### src/rtl/sseg_pkg.sv
// Shared helpers for the seven-segment scanner: polarity levels,
// width arithmetic and parameter legality checks.
package sseg_pkg;

   // Logical segment levels before output polarity is applied.
   localparam logic SEG_ON  = 1'b1;
   localparam logic SEG_OFF = 1'b0;

   // Ceiling log2; returns 0 for v <= 1.
   function automatic int unsigned clog2(input int unsigned v);
      int unsigned r;
      int unsigned x;
      r = 0;
      x = 1;
      while (x < v) begin
         x = x << 1;
         r = r + 1;
      end
      return r;
   endfunction

   // Bits needed to hold 0..v-1, never less than one.
   function automatic int unsigned width_of(input int unsigned v);
      return (clog2(v) == 0) ? 1 : clog2(v);
   endfunction

   // Legal configuration: at least one digit and a non-empty drive window.
   function automatic bit params_ok(input int unsigned n_digits,
                                    input int unsigned ticks,
                                    input int unsigned blank);
      return (n_digits >= 1) && (ticks > blank);
   endfunction

   // Map a logical level onto the pin level for a given polarity.
   function automatic logic drive_level(input logic lit, input logic active_low);
      return lit ^ active_low;
   endfunction

endpackage

### src/rtl/sseg_scan_ctrl_if.sv
// Display bus between the formatting logic (master) and the scanner (slave).
interface sseg_scan_ctrl_if #(
   parameter int unsigned N_DIGITS = 4,
   parameter int unsigned SEG_W    = 8,
   parameter int unsigned BRIGHT_W = 4
);
   logic [N_DIGITS*SEG_W-1:0] i_segs;
   logic [N_DIGITS-1:0]       i_digit_mask;
   logic [BRIGHT_W-1:0]       i_brightness;
   logic [N_DIGITS-1:0]       o_sseg_enables;
   logic [SEG_W-1:0]          o_sseg;
   logic                      o_frame_start;

   modport master (
      output i_segs, i_digit_mask, i_brightness,
      input  o_sseg_enables, o_sseg, o_frame_start
   );

   modport slave (
      input  i_segs, i_digit_mask, i_brightness,
      output o_sseg_enables, o_sseg, o_frame_start
   );
endinterface

### src/rtl/sseg_slot_timer.sv
// Slot timer: tick counter within a digit slot and digit index across
// the frame, plus slot/frame start flags and the drive-window test.
module sseg_slot_timer
   import sseg_pkg::*;
#(
   parameter int unsigned N_DIGITS        = 4,
   parameter int unsigned TICKS_PER_DIGIT = 1000,
   parameter int unsigned BLANK_TICKS     = 16,
   parameter int unsigned LEN_W           = 11,
   localparam int unsigned IDX_W          = width_of(N_DIGITS)
) (
   input  logic             i_clk,
   input  logic             i_reset,
   input  logic             i_ce,
   input  logic [LEN_W-1:0] on_len,
   output logic [IDX_W-1:0] digit_idx,
   output logic             slot_start,
   output logic             frame_start,
   output logic             in_window
);

   localparam int unsigned TICK_W = width_of(TICKS_PER_DIGIT);

   logic [TICK_W-1:0] tick_cnt;

   // Advance tick within the slot; on slot wrap step to the next digit.
   always_ff @(posedge i_clk) begin
      if (i_reset) begin
         tick_cnt  <= '0;
         digit_idx <= '0;
      end else if (i_ce) begin
         if (tick_cnt == TICK_W'(TICKS_PER_DIGIT - 1)) begin
            tick_cnt <= '0;
            if (digit_idx == IDX_W'(N_DIGITS - 1)) begin
               digit_idx <= '0;
            end else begin
               digit_idx <= digit_idx + 1'b1;
            end
         end else begin
            tick_cnt <= tick_cnt + 1'b1;
         end
      end
   end

   // Slot/frame markers and the lit window after the blanking interval.
   always_comb begin
      slot_start  = (tick_cnt == '0);
      frame_start = slot_start && (digit_idx == '0);
      in_window   = (32'(tick_cnt) >= BLANK_TICKS) &&
                    (32'(tick_cnt) < BLANK_TICKS + 32'(on_len));
   end

endmodule

### src/rtl/sseg_scan_ctrl.sv
// Multiplexed seven-segment scanner: snapshots one digit per slot,
// drives it inside a brightness-scaled window after inter-digit blanking.
module sseg_scan_ctrl
   import sseg_pkg::*;
#(
   parameter int unsigned N_DIGITS        = 4,
   parameter int unsigned SEG_W           = 8,
   parameter int unsigned TICKS_PER_DIGIT = 1000,
   parameter int unsigned BLANK_TICKS     = 16,
   parameter int unsigned BRIGHT_W        = 4,
   parameter int unsigned SEG_ACTIVE_LOW  = 0,
   parameter int unsigned EN_ACTIVE_LOW   = 0
) (
   input logic             i_clk,
   input logic             i_reset,
   input logic             i_ce,
   sseg_scan_ctrl_if.slave bus
);

   localparam int unsigned IDX_W  = width_of(N_DIGITS);
   localparam int unsigned LEN_W  = width_of(TICKS_PER_DIGIT) + 1;
   localparam int unsigned PROD_W = clog2(TICKS_PER_DIGIT) + BRIGHT_W + 1;
   localparam logic SEG_POL = logic'(SEG_ACTIVE_LOW != 0);
   localparam logic EN_POL  = logic'(EN_ACTIVE_LOW != 0);
   localparam logic [SEG_W-1:0]    SEG_IDLE = {SEG_W{drive_level(SEG_OFF, SEG_POL)}};
   localparam logic [N_DIGITS-1:0] EN_IDLE  = {N_DIGITS{drive_level(1'b0, EN_POL)}};

   if (!params_ok(N_DIGITS, TICKS_PER_DIGIT, BLANK_TICKS)) begin : g_bad_params
      $error("sseg_scan_ctrl: need N_DIGITS >= 1 and TICKS_PER_DIGIT > BLANK_TICKS");
   end

   logic [IDX_W-1:0]    digit_idx;
   logic                slot_start;
   logic                frame_start;
   logic                in_window;

   logic [SEG_W-1:0]    pattern_q;
   logic                shown_q;
   logic [LEN_W-1:0]    on_len_q;

   logic [PROD_W-1:0]   prod;
   logic [SEG_W-1:0]    nxt_pattern;
   logic                nxt_shown;
   logic [LEN_W-1:0]    nxt_on_len;
   logic [N_DIGITS-1:0] onehot;
   logic                drive;

   logic [N_DIGITS-1:0] en_q;
   logic [SEG_W-1:0]    sseg_q;
   logic                frame_q;

   sseg_slot_timer #(
      .N_DIGITS        (N_DIGITS),
      .TICKS_PER_DIGIT (TICKS_PER_DIGIT),
      .BLANK_TICKS     (BLANK_TICKS),
      .LEN_W           (LEN_W)
   ) u_timer (
      .i_clk       (i_clk),
      .i_reset     (i_reset),
      .i_ce        (i_ce),
      .on_len      (nxt_on_len),
      .digit_idx   (digit_idx),
      .slot_start  (slot_start),
      .frame_start (frame_start),
      .in_window   (in_window)
   );

   // Snapshot values in effect this tick: fresh inputs on slot start so the
   // first tick of a slot already uses the new digit, held values otherwise.
   always_comb begin
      prod        = PROD_W'(TICKS_PER_DIGIT - BLANK_TICKS) *
                    (PROD_W'(bus.i_brightness) + PROD_W'(1));
      nxt_pattern = slot_start ? bus.i_segs[digit_idx*SEG_W +: SEG_W] : pattern_q;
      nxt_shown   = slot_start ? bus.i_digit_mask[digit_idx] : shown_q;
      nxt_on_len  = slot_start ? LEN_W'(prod >> BRIGHT_W) : on_len_q;
      onehot            = '0;
      onehot[digit_idx] = 1'b1;
      drive       = nxt_shown && in_window;
   end

   // Snapshot and output registers; polarity applied only here.
   always_ff @(posedge i_clk) begin
      if (i_reset) begin
         pattern_q <= '0;
         shown_q   <= 1'b0;
         on_len_q  <= '0;
         en_q      <= EN_IDLE;
         sseg_q    <= SEG_IDLE;
         frame_q   <= 1'b0;
      end else begin
         frame_q <= i_ce && frame_start;
         if (i_ce) begin
            pattern_q <= nxt_pattern;
            shown_q   <= nxt_shown;
            on_len_q  <= nxt_on_len;
            en_q      <= drive ? (onehot ^ {N_DIGITS{EN_POL}}) : EN_IDLE;
            sseg_q    <= drive ? (nxt_pattern ^ {SEG_W{SEG_POL}}) : SEG_IDLE;
         end
      end
   end

   assign bus.o_sseg_enables = en_q;
   assign bus.o_sseg         = sseg_q;
   assign bus.o_frame_start  = frame_q;

endmodule

### src/flat_wrapper.sv
// flat-port wrapper written by rule: the top's interface ports become plain ports
module sseg_scan_ctrl_flat import sseg_pkg::*;
#(
   parameter int unsigned N_DIGITS        = 4,
   parameter int unsigned SEG_W           = 8,
   parameter int unsigned TICKS_PER_DIGIT = 1000,
   parameter int unsigned BLANK_TICKS     = 16,
   parameter int unsigned BRIGHT_W        = 4,
   parameter int unsigned SEG_ACTIVE_LOW  = 0,
   parameter int unsigned EN_ACTIVE_LOW   = 0
)
  (i_clk, i_reset, i_ce, bus_i_segs, bus_i_digit_mask, bus_i_brightness, bus_o_sseg_enables, bus_o_sseg, bus_o_frame_start);
  sseg_scan_ctrl_if #(.N_DIGITS(N_DIGITS), .SEG_W(SEG_W), .BRIGHT_W(BRIGHT_W)) bus_i ();
  input logic i_clk;
  input logic i_reset;
  input logic i_ce;
  input wire logic [$bits(bus_i.i_segs)-1:0] bus_i_segs;
  input wire logic [$bits(bus_i.i_digit_mask)-1:0] bus_i_digit_mask;
  input wire logic [$bits(bus_i.i_brightness)-1:0] bus_i_brightness;
  output wire logic [$bits(bus_i.o_sseg_enables)-1:0] bus_o_sseg_enables;
  output wire logic [$bits(bus_i.o_sseg)-1:0] bus_o_sseg;
  output wire logic [$bits(bus_i.o_frame_start)-1:0] bus_o_frame_start;
  assign bus_i.i_segs = bus_i_segs;
  assign bus_i.i_digit_mask = bus_i_digit_mask;
  assign bus_i.i_brightness = bus_i_brightness;
  assign bus_o_sseg_enables = bus_i.o_sseg_enables;
  assign bus_o_sseg = bus_i.o_sseg;
  assign bus_o_frame_start = bus_i.o_frame_start;
  sseg_scan_ctrl #(.N_DIGITS(N_DIGITS), .SEG_W(SEG_W), .TICKS_PER_DIGIT(TICKS_PER_DIGIT), .BLANK_TICKS(BLANK_TICKS), .BRIGHT_W(BRIGHT_W), .SEG_ACTIVE_LOW(SEG_ACTIVE_LOW), .EN_ACTIVE_LOW(EN_ACTIVE_LOW)) u_core (.i_clk(i_clk), .i_reset(i_reset), .i_ce(i_ce), .bus(bus_i));
endmodule
### config.mk
export PLATFORM = ihp-sg13g2
export DESIGN_NAME = sseg_scan_ctrl_flat
export DESIGN_NICKNAME = d
export VERILOG_FILES = /design/src/rtl/sseg_pkg.sv /design/src/rtl/sseg_scan_ctrl_if.sv /design/src/rtl/sseg_slot_timer.sv /design/src/rtl/sseg_scan_ctrl.sv /design/src/flat_wrapper.sv
export SDC_FILE = /design/constraint.sdc
export NUM_CORES = 1
export LEC_CHECK = 0
export ABC_CLOCK_PERIOD_IN_PS = 2300
export BUFFER_PORTS_ARGS = -buffer_cell sg13g2_buf_1
export CORE_UTILIZATION = 30
export DETAILED_ROUTE_END_ITERATION = 8
export PLACE_DENSITY_LB_ADDON = 0.08
export SETUP_SLACK_MARGIN = 0.05
export SLEW_MARGIN = 20
export SYNTH_ARGS = -nofsm -noshare
export SYNTH_HDL_FRONTEND = slang
export SYNTH_HIERARCHICAL = 1
export SYNTH_SLANG_ARGS = --single-unit
### constraint.sdc
create_clock -name i_clk -period 2.3 [get_ports i_clk]
set_clock_uncertainty 0.15 [all_clocks]
set_input_delay 0.345 -clock i_clk [delete_from_list [all_inputs] [get_ports i_clk]]
set_output_delay 0.345 -clock i_clk [all_outputs]
set_load 0.05 [all_outputs]
==> results of run 1 <==
worst paths after layout:
| path | startpoint | to | slack, ps | cells past startpoint |
|---|---|---|---|---|
| worst max-delay path | u_core/u_timer/tick_cnt[4]$_SDFFE_PP0P_ | u_core/bus.o_sseg[7]$_SDFFE_PP0P_ | 20 | 14 |
| worst min-delay path | u_core/bus.o_sseg_enables[0]$_SDFFE_PP0P_ | u_core/bus.o_sseg_enables[0]$_SDFFE_PP0P_ | 130 | 2 |
| worst max register to register | u_core/u_timer/tick_cnt[4]$_SDFFE_PP0P_ | u_core/bus.o_sseg[7]$_SDFFE_PP0P_ | 20 | 14 |
| worst min register to register | u_core/bus.o_sseg_enables[0]$_SDFFE_PP0P_ | u_core/bus.o_sseg_enables[0]$_SDFFE_PP0P_ | 130 | 2 |
registers in the layout, indices dropped and copies added, names as in the netlist:
| name | count |
|---|---|
| u_core/bus.o_frame_start | 1 |
| u_core/u_timer/digit_idx | 2 |
| u_core/bus.o_sseg | 8 |
| u_core/pattern_q | 8 |
| u_core/bus.o_sseg_enables | 4 |
| u_core/on_len_q | 11 |
| u_core/shown_q | 1 |
| u_core/u_timer/tick_cnt | 10 |
report_power, final:
part	total, W	internal [W]	switching [W]
logic	0.000266	0.000117	0.000148
clock network	0.000331	0.000148	0.000182
registers	0.00110	0.00109	0.00000973
total	0.00170	0.00136	0.000340
cells by family (layout without fill, tap and decap cells):
kind of cell    Yosys count  after routing  synth area share
other cells               2             45           0.00279
xor+xnor                 17             17            0.0475
compound gates           82             82             0.158
buf+inv                  33            130            0.0580
mux                      26             26            0.0950
flops                    45             45             0.424
simple gates            129            129             0.215
layer usage:
layer / global-route usage / vias up
Metal5: 0 / -
Metal4: 0 / 0
Metal3: 0.0847 / 12
Metal2: 0.134 / 1157
Metal1: - / 1439
layout make-up:
class	instances	area, µm²	area share
clock inverter	3	16.3	0.00261
sequential	45	2210	0.354
timing repair buffer	102	762	0.122
multi-input combinational	254	2710	0.435
clock buffer	9	131	0.0209
tie	45	327	0.0523
inverter	16	87.1	0.0139
what timing repair did:
action                                  CTS  global route
setup buffers                             2             4
resized for setup                         3             5
pin swaps                                 3            14
cloned                                    0             0
endpoints found under the hold margin     0             0
endpoints found under the setup margin   12            12
synth_stat cells, drive strengths merged:
library cell	instances
a21o	2
a21oi	27
a221oi	3
a22oi	29
and2	14
and4	2
buf	17
dfrbpq	45
inv	16
mux2	25
mux4	1
nand2	43
nand2b	4
nand3	8
nand3b	1
nand4	5
nor2	26
nor2b	16
nor3	3
nor4	5
o21ai	21
or2	1
or3	1
tiehi	2
xnor2	12
xor2	5
stage by stage:
| stage | utilization | total power, W | hold WS (ps) | area [µm²] |
|---|---|---|---|---|
| 2_1_floorplan | - | 0.00130 | 108 | 5510 |
| 3_3_place_gp | 0.357 | 0.00137 | 120 | 6010 |
| 3_5_place_dp | 0.357 | 0.00137 | 125 | 6010 |
| 4_1_cts | 0.367 | 0.00171 | 138 | 6190 |
| 5_1_grt | 0.371 | 0.00178 | 156 | 6250 |
| 6_report | 0.371 | 0.00170 | 131 | 6250 |
worst register-to-register path: cells and delay by family, from the launching register on:
| kind | cells | stage delay [ps] |
|---|---|---|
| compound gates | 3 | 480 |
| mux | 1 | 170 |
| xor+xnor | 1 | 100 |
| buf+inv | 2 | 180 |
| simple gates | 7 | 870 |
| flops | 1 | 190 |
==> flow_summary_export.csv, run 1 <==
group,metric,value,unit
run_status,status,"finished clean",
die,taps,0,
cts,clock_path_buffers,2,
global_route,overflow,0,
die,dieWidth,167,µm
synthesis,synth_area_per_cell,15.6,µm²
sta,drv_fanout,0,
die,row_count,34,
finish,fin_cells,474,
cts,cts.sink_count,45,
finish,drive_above_1_share,0.0570,
placed_design,port-buffer-count,55,
sta,final.min_clock_period,2280,ps
setup_path,worstPathArrival,2230,ps
drt,detail-route-antenna-nets,0,
cts,cts_tree,"done",
global_route,grt_antenna_before_repair,0,
die,start_util,0.308,
drt,first_iter_violations,108,
drt,routed.top_layer,"Metal4",
die,dieArea,0.0278,mm²
drt,drc,0,
sta,max_freq,0.438,GHz
setup_path,crit_path_end_kind,"flip-flop",
drt,wire_per_inst,22.3,µm
setup_path,cp-start-kind,"flip-flop",
global_route,grt_pass1_wl,17.1,mm
sta,tightest_slew,330,ps
worst_hold_path,hold_class,"flip-flop to flip-flop",
synthesis,synth_area,0.00519,mm²
cts,cts_root_buffer,"buf_4",
setup_path,cp_top_family,"simple AND/OR/NAND/NOR gates",
finish,n_fill_cell,1122,
finish,nets,516,
finish,areaGrowthSynthToFinish,20.2,%
placed_design,dp_hpwl,8.57,mm
setup_path,crit_path_max_fanout,8,
sta,setup_tns,0,ps
finish,insertedDiodeCount,0,
setup_path,crit_top_cell,"nor4_2",
global_route,grt_pass1_vias,2753,
setup_path,path_buf_inv,2,
synthesis,synth_top_area_frac,0.424,
power_and_ir_drop,power_leakage,677,nW
synthesis,synth_cells,334,
sta,maxSlewViolCount,0,
placed_design,numPlacedInstances,456,
die,die_h,167,µm
die,io_pins,56,
sta,finalSetupViolCount,0,
drt,wl_metal2,5.72,mm
setup_path,cp_cell_sequence,"nor4_2 > nand3_1 > nor2b_2 > buf_8 > buf_1 > mux2_1 > and4_1 > xnor2_1 > o21ai_1 > nor4_2 > a221oi_1 > and2_2 > nand2_2 > a22oi_1",
cts,clock_latency,230,ps
sta,layout_worst_path_cycle_share,0.992,
placed_design,gp_congestion,0.520,
synthesis,synth_largest_area_cell,"dfrbpq_1",
sta,fin_ws,17.6,ps
die,core_area,0.0168,mm²
sta,finalHoldViolations,0,
cts,cts_inserted_buffers,9,
setup_path,crit_required,2250,ps
setup_path,path_class,"flip-flop to flip-flop",
drt,vias,2608,
global_route,grt_max_degree,9,
drt,viasPerCell,5.50,
setup_path,critPathMaxStageDelay,200,ps
drt,wl_metal3,4.74,mm
synthesis,yosysWarnings,5,
cts,cts.clk_slew.worst_paths,50,ps
global_route,groute.usage.overall,0.0533,
drt,wirelength,10.6,mm
synthesis,yosysSeqAreaShare,0.424,
drt,first_pass_iters,4,
synthesis,synth_area_leaders,"dfrbpq_1 (42%), mux2_1 (8.4%), a22oi_1 (6.1%), nand2_1 (5.9%), a21oi_1 (4.7%)",
setup_path,slowest_stage,"a221oi_1",
drt,route.metal4.wl,94,µm
synthesis,synth_cell_types,34,
sta,rsz0062_at_grt,"yes",
power_and_ir_drop,max-vdd-ir-drop,2.56,mV
placed_design,post-place-ws,-38.1,ps
finish,layout_common_cells,"buf_1 (98), tiehi (45), dfrbpq_1 (43)",
synthesis,ys_ff_latch,45,
cts,cts-htree-levels,3,
sta,slew_headroom,0.868,
power_and_ir_drop,p_per_area,272,mW/mm²
cts,ctsHoldBuffers,0,
flow_run,drv_cap,0,
finish,final_common_cell,"buf_1",
(Power assumes the default switching activity.)
==> run 2: changes to the inputs <==
--- a/config.mk
+++ b/config.mk
@@ -5,13 +5,13 @@
 export SDC_FILE = /design/constraint.sdc
 export NUM_CORES = 1
 export LEC_CHECK = 0
+export ABC_AREA = 1
 export ABC_CLOCK_PERIOD_IN_PS = 2300
 export BUFFER_PORTS_ARGS = -buffer_cell sg13g2_buf_1
 export CORE_UTILIZATION = 30
 export DETAILED_ROUTE_END_ITERATION = 8
 export PLACE_DENSITY_LB_ADDON = 0.08
 export SETUP_SLACK_MARGIN = 0.05
-export SLEW_MARGIN = 20
 export SYNTH_ARGS = -nofsm -noshare
 export SYNTH_HDL_FRONTEND = slang
 export SYNTH_HIERARCHICAL = 1
==> flow_summary_export.csv, run 2 <==
group,metric,value,unit
run_status,status,"finished with violations",
run_status,violations,"negative setup slack",
drt,vias,3119,
synthesis,synth_area_per_cell,13.0,µm²
drt,viasPerCell,5.10,
finish,largest_reg_flops,11,
setup_path,reg2reg_depth,23,
sta,slew_headroom,0.911,
sta,final.min_clock_period,2530,ps
drt,wire_per_inst,20.0,µm
die,taps,0,
setup_path,r2r_slack,-230,ps
finish,areaGrowthSynthToFinish,31.6,%
finish,multi_input_area,0.00268,mm²
synthesis,synth_largest_area_cell,"dfrbpq_1",
flow_run,drv_cap,0,
placed_design,dp_hpwl,9.18,mm
cts,cts_tree,"done",
setup_path,slowest_stage,"nand4_1",
drt,first_pass_iters,4,
finish,drive_above_1_share,0.118,
sta,finalHoldViolations,0,
synthesis,ys_ff_latch,45,
sta,fin_ws,-231,ps
global_route,grt_pass1_wl,19.8,mm
synthesis,synth_cell_types,29,
cts,cts.clk_slew.worst_paths,50,ps
synthesis,synth_ff_type,"dfrbpq_1",
drt,detail-route-antenna-nets,0,
cts,cts_root_buffer,"buf_4",
synthesis,synth_area,0.00527,mm²
global_route,overflow,0,
setup_path,r2r-end,"u_core/bus.o_sseg[1]$_SDFFE_PP0P_",
die,io_pins,56,
sta,rsz0062_at_grt,"yes",
die,row_count,34,
die,dieWidth,168,µm
synthesis,yosysSeqAreaShare,0.418,
cts,clock_latency,240,ps
placed_design,gp_congestion,0.521,
synthesis,synth_cells,407,
setup_path,critPathMaxStageDelay,210,ps
power_and_ir_drop,power_leakage,646,nW
cts,ctsHoldBuffers,0,
cts,cts-htree-levels,3,
global_route,groute.usage.overall,0.0617,
synthesis,synth_commonest_cells,"nand2_1 (60), inv_1 (49), dfrbpq_1 (45)",
sta,tightest_slew,224,ps
finish,largestRegisters,"u_core/on_len_q (11), u_core/u_timer/tick_cnt (10)",
finish,n_fill_cell,1124,
synthesis,synth.most_common_cell,"nand2_1",
global_route,grt_antenna_before_repair,0,
setup_path,crit_required,2270,ps
synthesis,synth_top_area_frac,0.418,
power_and_ir_drop,p_per_area,256,mW/mm²
die,die_h,168,µm
die,core_area,0.0170,mm²
synthesis,synth_area_leaders,"dfrbpq_1 (42%), nand2_1 (8.3%), a21oi_1 (7.4%), nand3_1 (6.2%), nor2_1 (5.6%)",
drt,drc,0,
setup_path,cp_cell_sequence,"nor2_2 > nand3_1 > nor3_2 > nand4_1 > inv_2 > inv_8 > a21oi_2 > o21ai_1 > buf_1 > o21ai_1 > nand3_1 > buf_2 > xor2_1 > a22oi_1 > nand2_2 > nand2_2 > nand2_2 > a21oi_2 > nand3_1 > buf_8 > nor2b_2 > nor2b_1 > nor2b_2",
synthesis,yosysWarnings,5,
setup_path,r2r-start,"u_core/u_timer/tick_cnt[7]$_SDFFE_PP0P_",
finish,nets,649,
setup_path,path_class,"flip-flop to flip-flop",
sta,drv_fanout,0,
finish,top_register,"u_core/on_len_q",
setup_path,crit_end,"u_core/bus.o_sseg[1]$_SDFFE_PP0P_",
sta,max_freq,0.395,GHz
cts,clock_path_buffers,2,
setup_path,crit_path_start,"u_core/u_timer/tick_cnt[7]$_SDFFE_PP0P_",
finish,regArea,0.00221,mm²
finish,layout_common_cells,"buf_1 (153), nand2_1 (56), inv_1 (51)",
sta,layout_worst_path_cycle_share,1.10,
placed_design,numPlacedInstances,543,
setup_path,crit_path_end_kind,"flip-flop",
finish,insertedDiodeCount,0,
finish,fin_cells,611,
die,dieArea,0.0281,mm²
setup_path,worstPathArrival,2500,ps
power_and_ir_drop,max-vdd-ir-drop,7.50,mV
placed_design,port-buffer-count,55,
setup_path,crit_path_max_fanout,8,
finish,final_common_cell,"buf_1",
worst_hold_path,hold_class,"flip-flop to flip-flop",
power_and_ir_drop,total_power,0.00178,W
drt,wirelength,12.3,mm
sta,maxSlewViolCount,0,
sta,finalSetupViolCount,13,
die,start_util,0.311,
cts,cts.sink_count,45,
global_route,grt_max_degree,9,
drt,first_iter_violations,113,
cts,cts_inserted_buffers,9,
global_route,grt_pass1_vias,3300,
setup_path,cp-start-kind,"flip-flop",
-- run 2: cell types whose count changed after synthesis, moves of 9 or more --
cell / delta
nor2b_1: +9
and2_1: -12
xnor2_1: -10
nand3_1: +28
inv_1: +33
nor2_1: +17
nor2b_2: +17
nand2_1: +18
nor3_1: +10
a22oi_1: -23
mux2_1: -23
a21oi_1: +16
-- run 2: where the power goes --
part           switching (W)  internal [W]
registers         0.00000933       0.00110
clock network       0.000194      0.000168
logic               0.000169      0.000137
total               0.000372       0.00140
-- run 2: worst max-delay path, delay by kind of cell, from the launching register on --
family                    cells  cell delay [ps]
AOI/OAI and AO/OA             5              410
xor gates and xnor gates      1              100
buffers and inverters         5              500
DFF                           1              200
and+or+nand+nor              12             1050
-- run 2: kinds of logic after synthesis --
family / count (synthesis) / synth area share
flops: 45 / 0.418
xor+xnor: 5 / 0.0138
other cells: 2 / 0.00275
compound gates: 72 / 0.127
mux: 1 / 0.00344
buf+inv: 70 / 0.0874
simple gates: 212 / 0.348
-- run 2: routing by layer --
layer	routed length, µm	part of all wire	global-route usage
Metal2	5650	0.46	0.138
Metal3	6150	0.50	0.108
Metal4	447	0.036	0.00439
Metal5	0	0	0
-- run 2: stage by stage --
stage	worst slack [ps]	cell area [µm²]	TNS, ps	utilization	hold slack (ps)
after floorplan	-73.9	5670	-591	-	106
after global placement	-84.8	6270	-701	0.370	143
after detailed placement	-183	6270	-1860	0.370	144
after CTS	-92.1	6950	-983	0.410	159
after global routing	-436	6940	-5330	0.409	175
final	-231	6940	-2840	0.409	158
-- run 2: timing repair --
item / CTS / global route
pin swaps: 9 / 11
setup buffers: 62 / 3
gates cloned: 0 / 0
setup endpoints to repair: 12 / 14
resized for setup: 11 / 17
-- run 2: how the worst min path moves through the flow --
stage / from / endpoint / slack, ps / cells past startpoint
2_1_floorplan: u_core/on_len_q[10]$_SDFFE_PP0P_ / u_core/on_len_q[10]$_SDFFE_PP0P_ / 110 / 2
3_3_place_gp: u_core/pattern_q[1]$_SDFFE_PP0P_ / u_core/pattern_q[1]$_SDFFE_PP0P_ / 140 / 2
3_5_place_dp: u_core/on_len_q[6]$_SDFFE_PP0P_ / u_core/on_len_q[6]$_SDFFE_PP0P_ / 140 / 2
4_1_cts: u_core/on_len_q[6]$_SDFFE_PP0P_ / u_core/on_len_q[6]$_SDFFE_PP0P_ / 160 / 2
5_1_grt: u_core/pattern_q[1]$_SDFFE_PP0P_ / u_core/pattern_q[1]$_SDFFE_PP0P_ / 180 / 2
6_report: u_core/pattern_q[4]$_SDFFE_PP0P_ / u_core/pattern_q[4]$_SDFFE_PP0P_ / 160 / 2
-- run 2: cell type report --
cell class,instances,share of cell area
clock inverter,3,0.00235
clock buffer,13,0.0230
tie,45,0.0471
timing repair buffer,160,0.176
inverter,55,0.0471
sequential,45,0.318
multi-input combinational,290,0.386
==> run 3: changes to the inputs <==
--- a/config.mk
+++ b/config.mk
@@ -8,6 +8,8 @@
 export ABC_AREA = 1
 export ABC_CLOCK_PERIOD_IN_PS = 2300
 export BUFFER_PORTS_ARGS = -buffer_cell sg13g2_buf_1
+export CELL_PAD_IN_SITES_DETAIL_PLACEMENT = 0
+export CELL_PAD_IN_SITES_GLOBAL_PLACEMENT = 1
 export CORE_UTILIZATION = 30
 export DETAILED_ROUTE_END_ITERATION = 8
 export PLACE_DENSITY_LB_ADDON = 0.08
==> flow_summary_export.csv, run 3 (synthesis gave the netlist of run 2 again) <==
group,metric,value,unit
sta,final.min_clock_period,2340,ps
run_status,status,"finished with violations",
worst_hold_path,hold_class,"flip-flop to flip-flop",
setup_path,path_class,"flip-flop to flip-flop",
setup_path,crit_top_cell,"nand2_2",
sta,finalSetupViolCount,12,
finish,fin_cells,584,
placed_design,port-buffer-count,55,
sta,maxSlewViolCount,0,
drt,routed.top_layer,"Metal4",
power_and_ir_drop,p_per_area,263,mW/mm²
finish,top_register,"u_core/on_len_q",
die,die_h,168,µm
finish,n_fill_cell,1154,
finish,areaGrowthSynthToFinish,28.6,%
drt,first_pass_iters,4,
placed_design,dp_hpwl,9.49,mm
drt,first_iter_violations,125,
die,taps,0,
drt,wl_metal3,5.99,mm
global_route,grt_pass1_wl,18.9,mm
die,dieArea,0.0281,mm²
cts,clock_latency,240,ps
cts,cts_tree,"done",
drt,drc,0,
cts,cts_root_buffer,"buf_4",
setup_path,r2r-start,"u_core/u_timer/tick_cnt[6]$_SDFFE_PP0P_",
setup_path,reg2reg_depth,28,
setup_path,crit_path_end_kind,"flip-flop",
drt,vias,2968,
sta,slew_headroom,0.910,
sta,layout_worst_path_cycle_share,1.02,
die,row_count,34,
finish,layout_common_cells,"buf_1 (122), nand2_1 (54), inv_1 (49)",
sta,fin_ws,-41.5,ps
setup_path,worstPathArrival,2310,ps
global_route,groute.usage.overall,0.0595,
cts,cts.clk_slew.worst_paths,50,ps
drt,wire_per_inst,20.7,µm
global_route,overflow,0,
sta,max_freq,0.427,GHz
finish,insertedDiodeCount,0,
drt,viasPerCell,5.08,
power_and_ir_drop,power_leakage,650,nW
die,dieWidth,168,µm
cts,cts_inserted_buffers,9,
sta,rsz0062_at_grt,"yes",
worst_hold_path,hold_start,"u_core/on_len_q[10]$_SDFFE_PP0P_",
finish,drive_above_1_share,0.132,
finish,final_common_cell,"buf_1",
die,core_area,0.0170,mm²
worst_hold_path,whs_path_depth,2,
drt,route.metal4.wl,99,µm
cts,clock_path_buffers,2,
drt,wl_metal2,5.98,mm
placed_design,post-place-ws,-196,ps
finish,largestRegisters,"u_core/on_len_q (11), u_core/u_timer/tick_cnt (10)",
setup_path,critPathMaxStageDelay,200,ps
global_route,grt_max_degree,9,
sta,drv_fanout,0,
die,io_pins,56,
worst_hold_path,min_to,"u_core/on_len_q[10]$_SDFFE_PP0P_",
placed_design,placed_cell_area,0.00631,mm²
drt,wirelength,12.1,mm
placed_design,gp_congestion,0.519,
finish,final_area,0.00678,mm²
setup_path,slowest_stage,"dfrbpq_2",
die,start_util,0.311,
cts,cts.sink_count,45,
flow_run,drv_cap,0,
placed_design,numPlacedInstances,546,
cts,ctsHoldBuffers,0,
setup_path,r2r-end,"u_core/bus.o_sseg[1]$_SDFFE_PP0P_",
drt,detail-route-antenna-nets,0,
finish,nets,623,
finish,largest_reg_flops,11,
cts,cts-htree-levels,3,
setup_path,cp-start-kind,"flip-flop",
run_status,violations,"negative setup slack",
global_route,grt_antenna_before_repair,0,
power_and_ir_drop,max-vdd-ir-drop,2.23,mV
setup_path,crit_required,2270,ps
setup_path,r2r_slack,-40,ps
sta,finalHoldViolations,0,
sta,tightest_slew,226,ps
global_route,grt_pass1_vias,3116,
setup_path,crit_path_max_fanout,8,
run 3: area by class of cell:
| class | count | area, µm² | share of cell area |
|---|---|---|---|
| inverters | 55 | 330 | 0.0487 |
| clock inverters | 3 | 16.3 | 0.00241 |
| clock buffers | 12 | 152 | 0.0225 |
| flip-flops and latches | 45 | 2210 | 0.326 |
| tie cells | 45 | 327 | 0.0482 |
| multi-input cells | 290 | 2680 | 0.395 |
| repair buffers | 134 | 1070 | 0.158 |
run 3: repair_timing:
| action | in CTS | in global routing |
|---|---|---|
| setup buffers | 18 | 7 |
| gates cloned | 0 | 0 |
| endpoints found under the setup margin | 12 | 13 |
| pin swaps | 9 | 8 |
| gates resized for setup | 9 | 22 |
run 3: worst max path at each step:
stage / startpoint / endpoint / slack (ps) / cells past startpoint
detailed placement: u_core/u_timer/tick_cnt[6]$_SDFFE_PP0P_ / u_core/bus.o_sseg[1]$_SDFFE_PP0P_ / -200 / 24
global route: u_core/u_timer/tick_cnt[6]$_SDFFE_PP0P_ / u_core/bus.o_sseg[1]$_SDFFE_PP0P_ / -290 / 28
finish: u_core/u_timer/tick_cnt[6]$_SDFFE_PP0P_ / u_core/bus.o_sseg[1]$_SDFFE_PP0P_ / -40 / 28
global placement: u_core/u_timer/tick_cnt[6]$_SDFFE_PP0P_ / u_core/bus.o_sseg[1]$_SDFFE_PP0P_ / -140 / 24
floorplan: u_core/u_timer/tick_cnt[6]$_SDFFE_PP0P_ / u_core/bus.o_sseg[0]$_SDFFE_PP0P_ / -70 / 24
CTS: u_core/u_timer/tick_cnt[7]$_SDFFE_PP0P_ / u_core/bus.o_sseg[1]$_SDFFE_PP0P_ / -30 / 27
run 3: stage by stage:
step | util | total power, W | TNS (ps) | hold WS, ps
floorplan | - | 0.00130 | -591 | 106
global placement | 0.372 | 0.00138 | -1440 | 126
detailed placement | 0.372 | 0.00138 | -1910 | 128
CTS | 0.392 | 0.00178 | -146 | 149
global route | 0.400 | 0.00188 | -3370 | 165
finish | 0.400 | 0.00178 | -360 | 146
run 3: worst max-delay path, delay by kind of cell, from the launching register on:
| kind | cells | cell delay (ps) |
|---|---|---|
| flip-flops | 1 | 200 |
| AO/OA/AOI/OAI | 4 | 260 |
| buffers and inverters | 8 | 550 |
| AND/OR/NAND/NOR | 16 | 1080 |
run 3: where the power goes:
group | total [W] | switching (W) | internal [W]
clock network | 0.000368 | 0.000204 | 0.000163
logic | 0.000308 | 0.000169 | 0.000138
registers | 0.00111 | 0.00000945 | 0.00110
run 3: per-layer routing:
metal   up-vias  track usage
Metal1     1655            -
Metal2     1285        0.134
Metal3       28        0.106
Metal4        0            0
Metal5        -            0
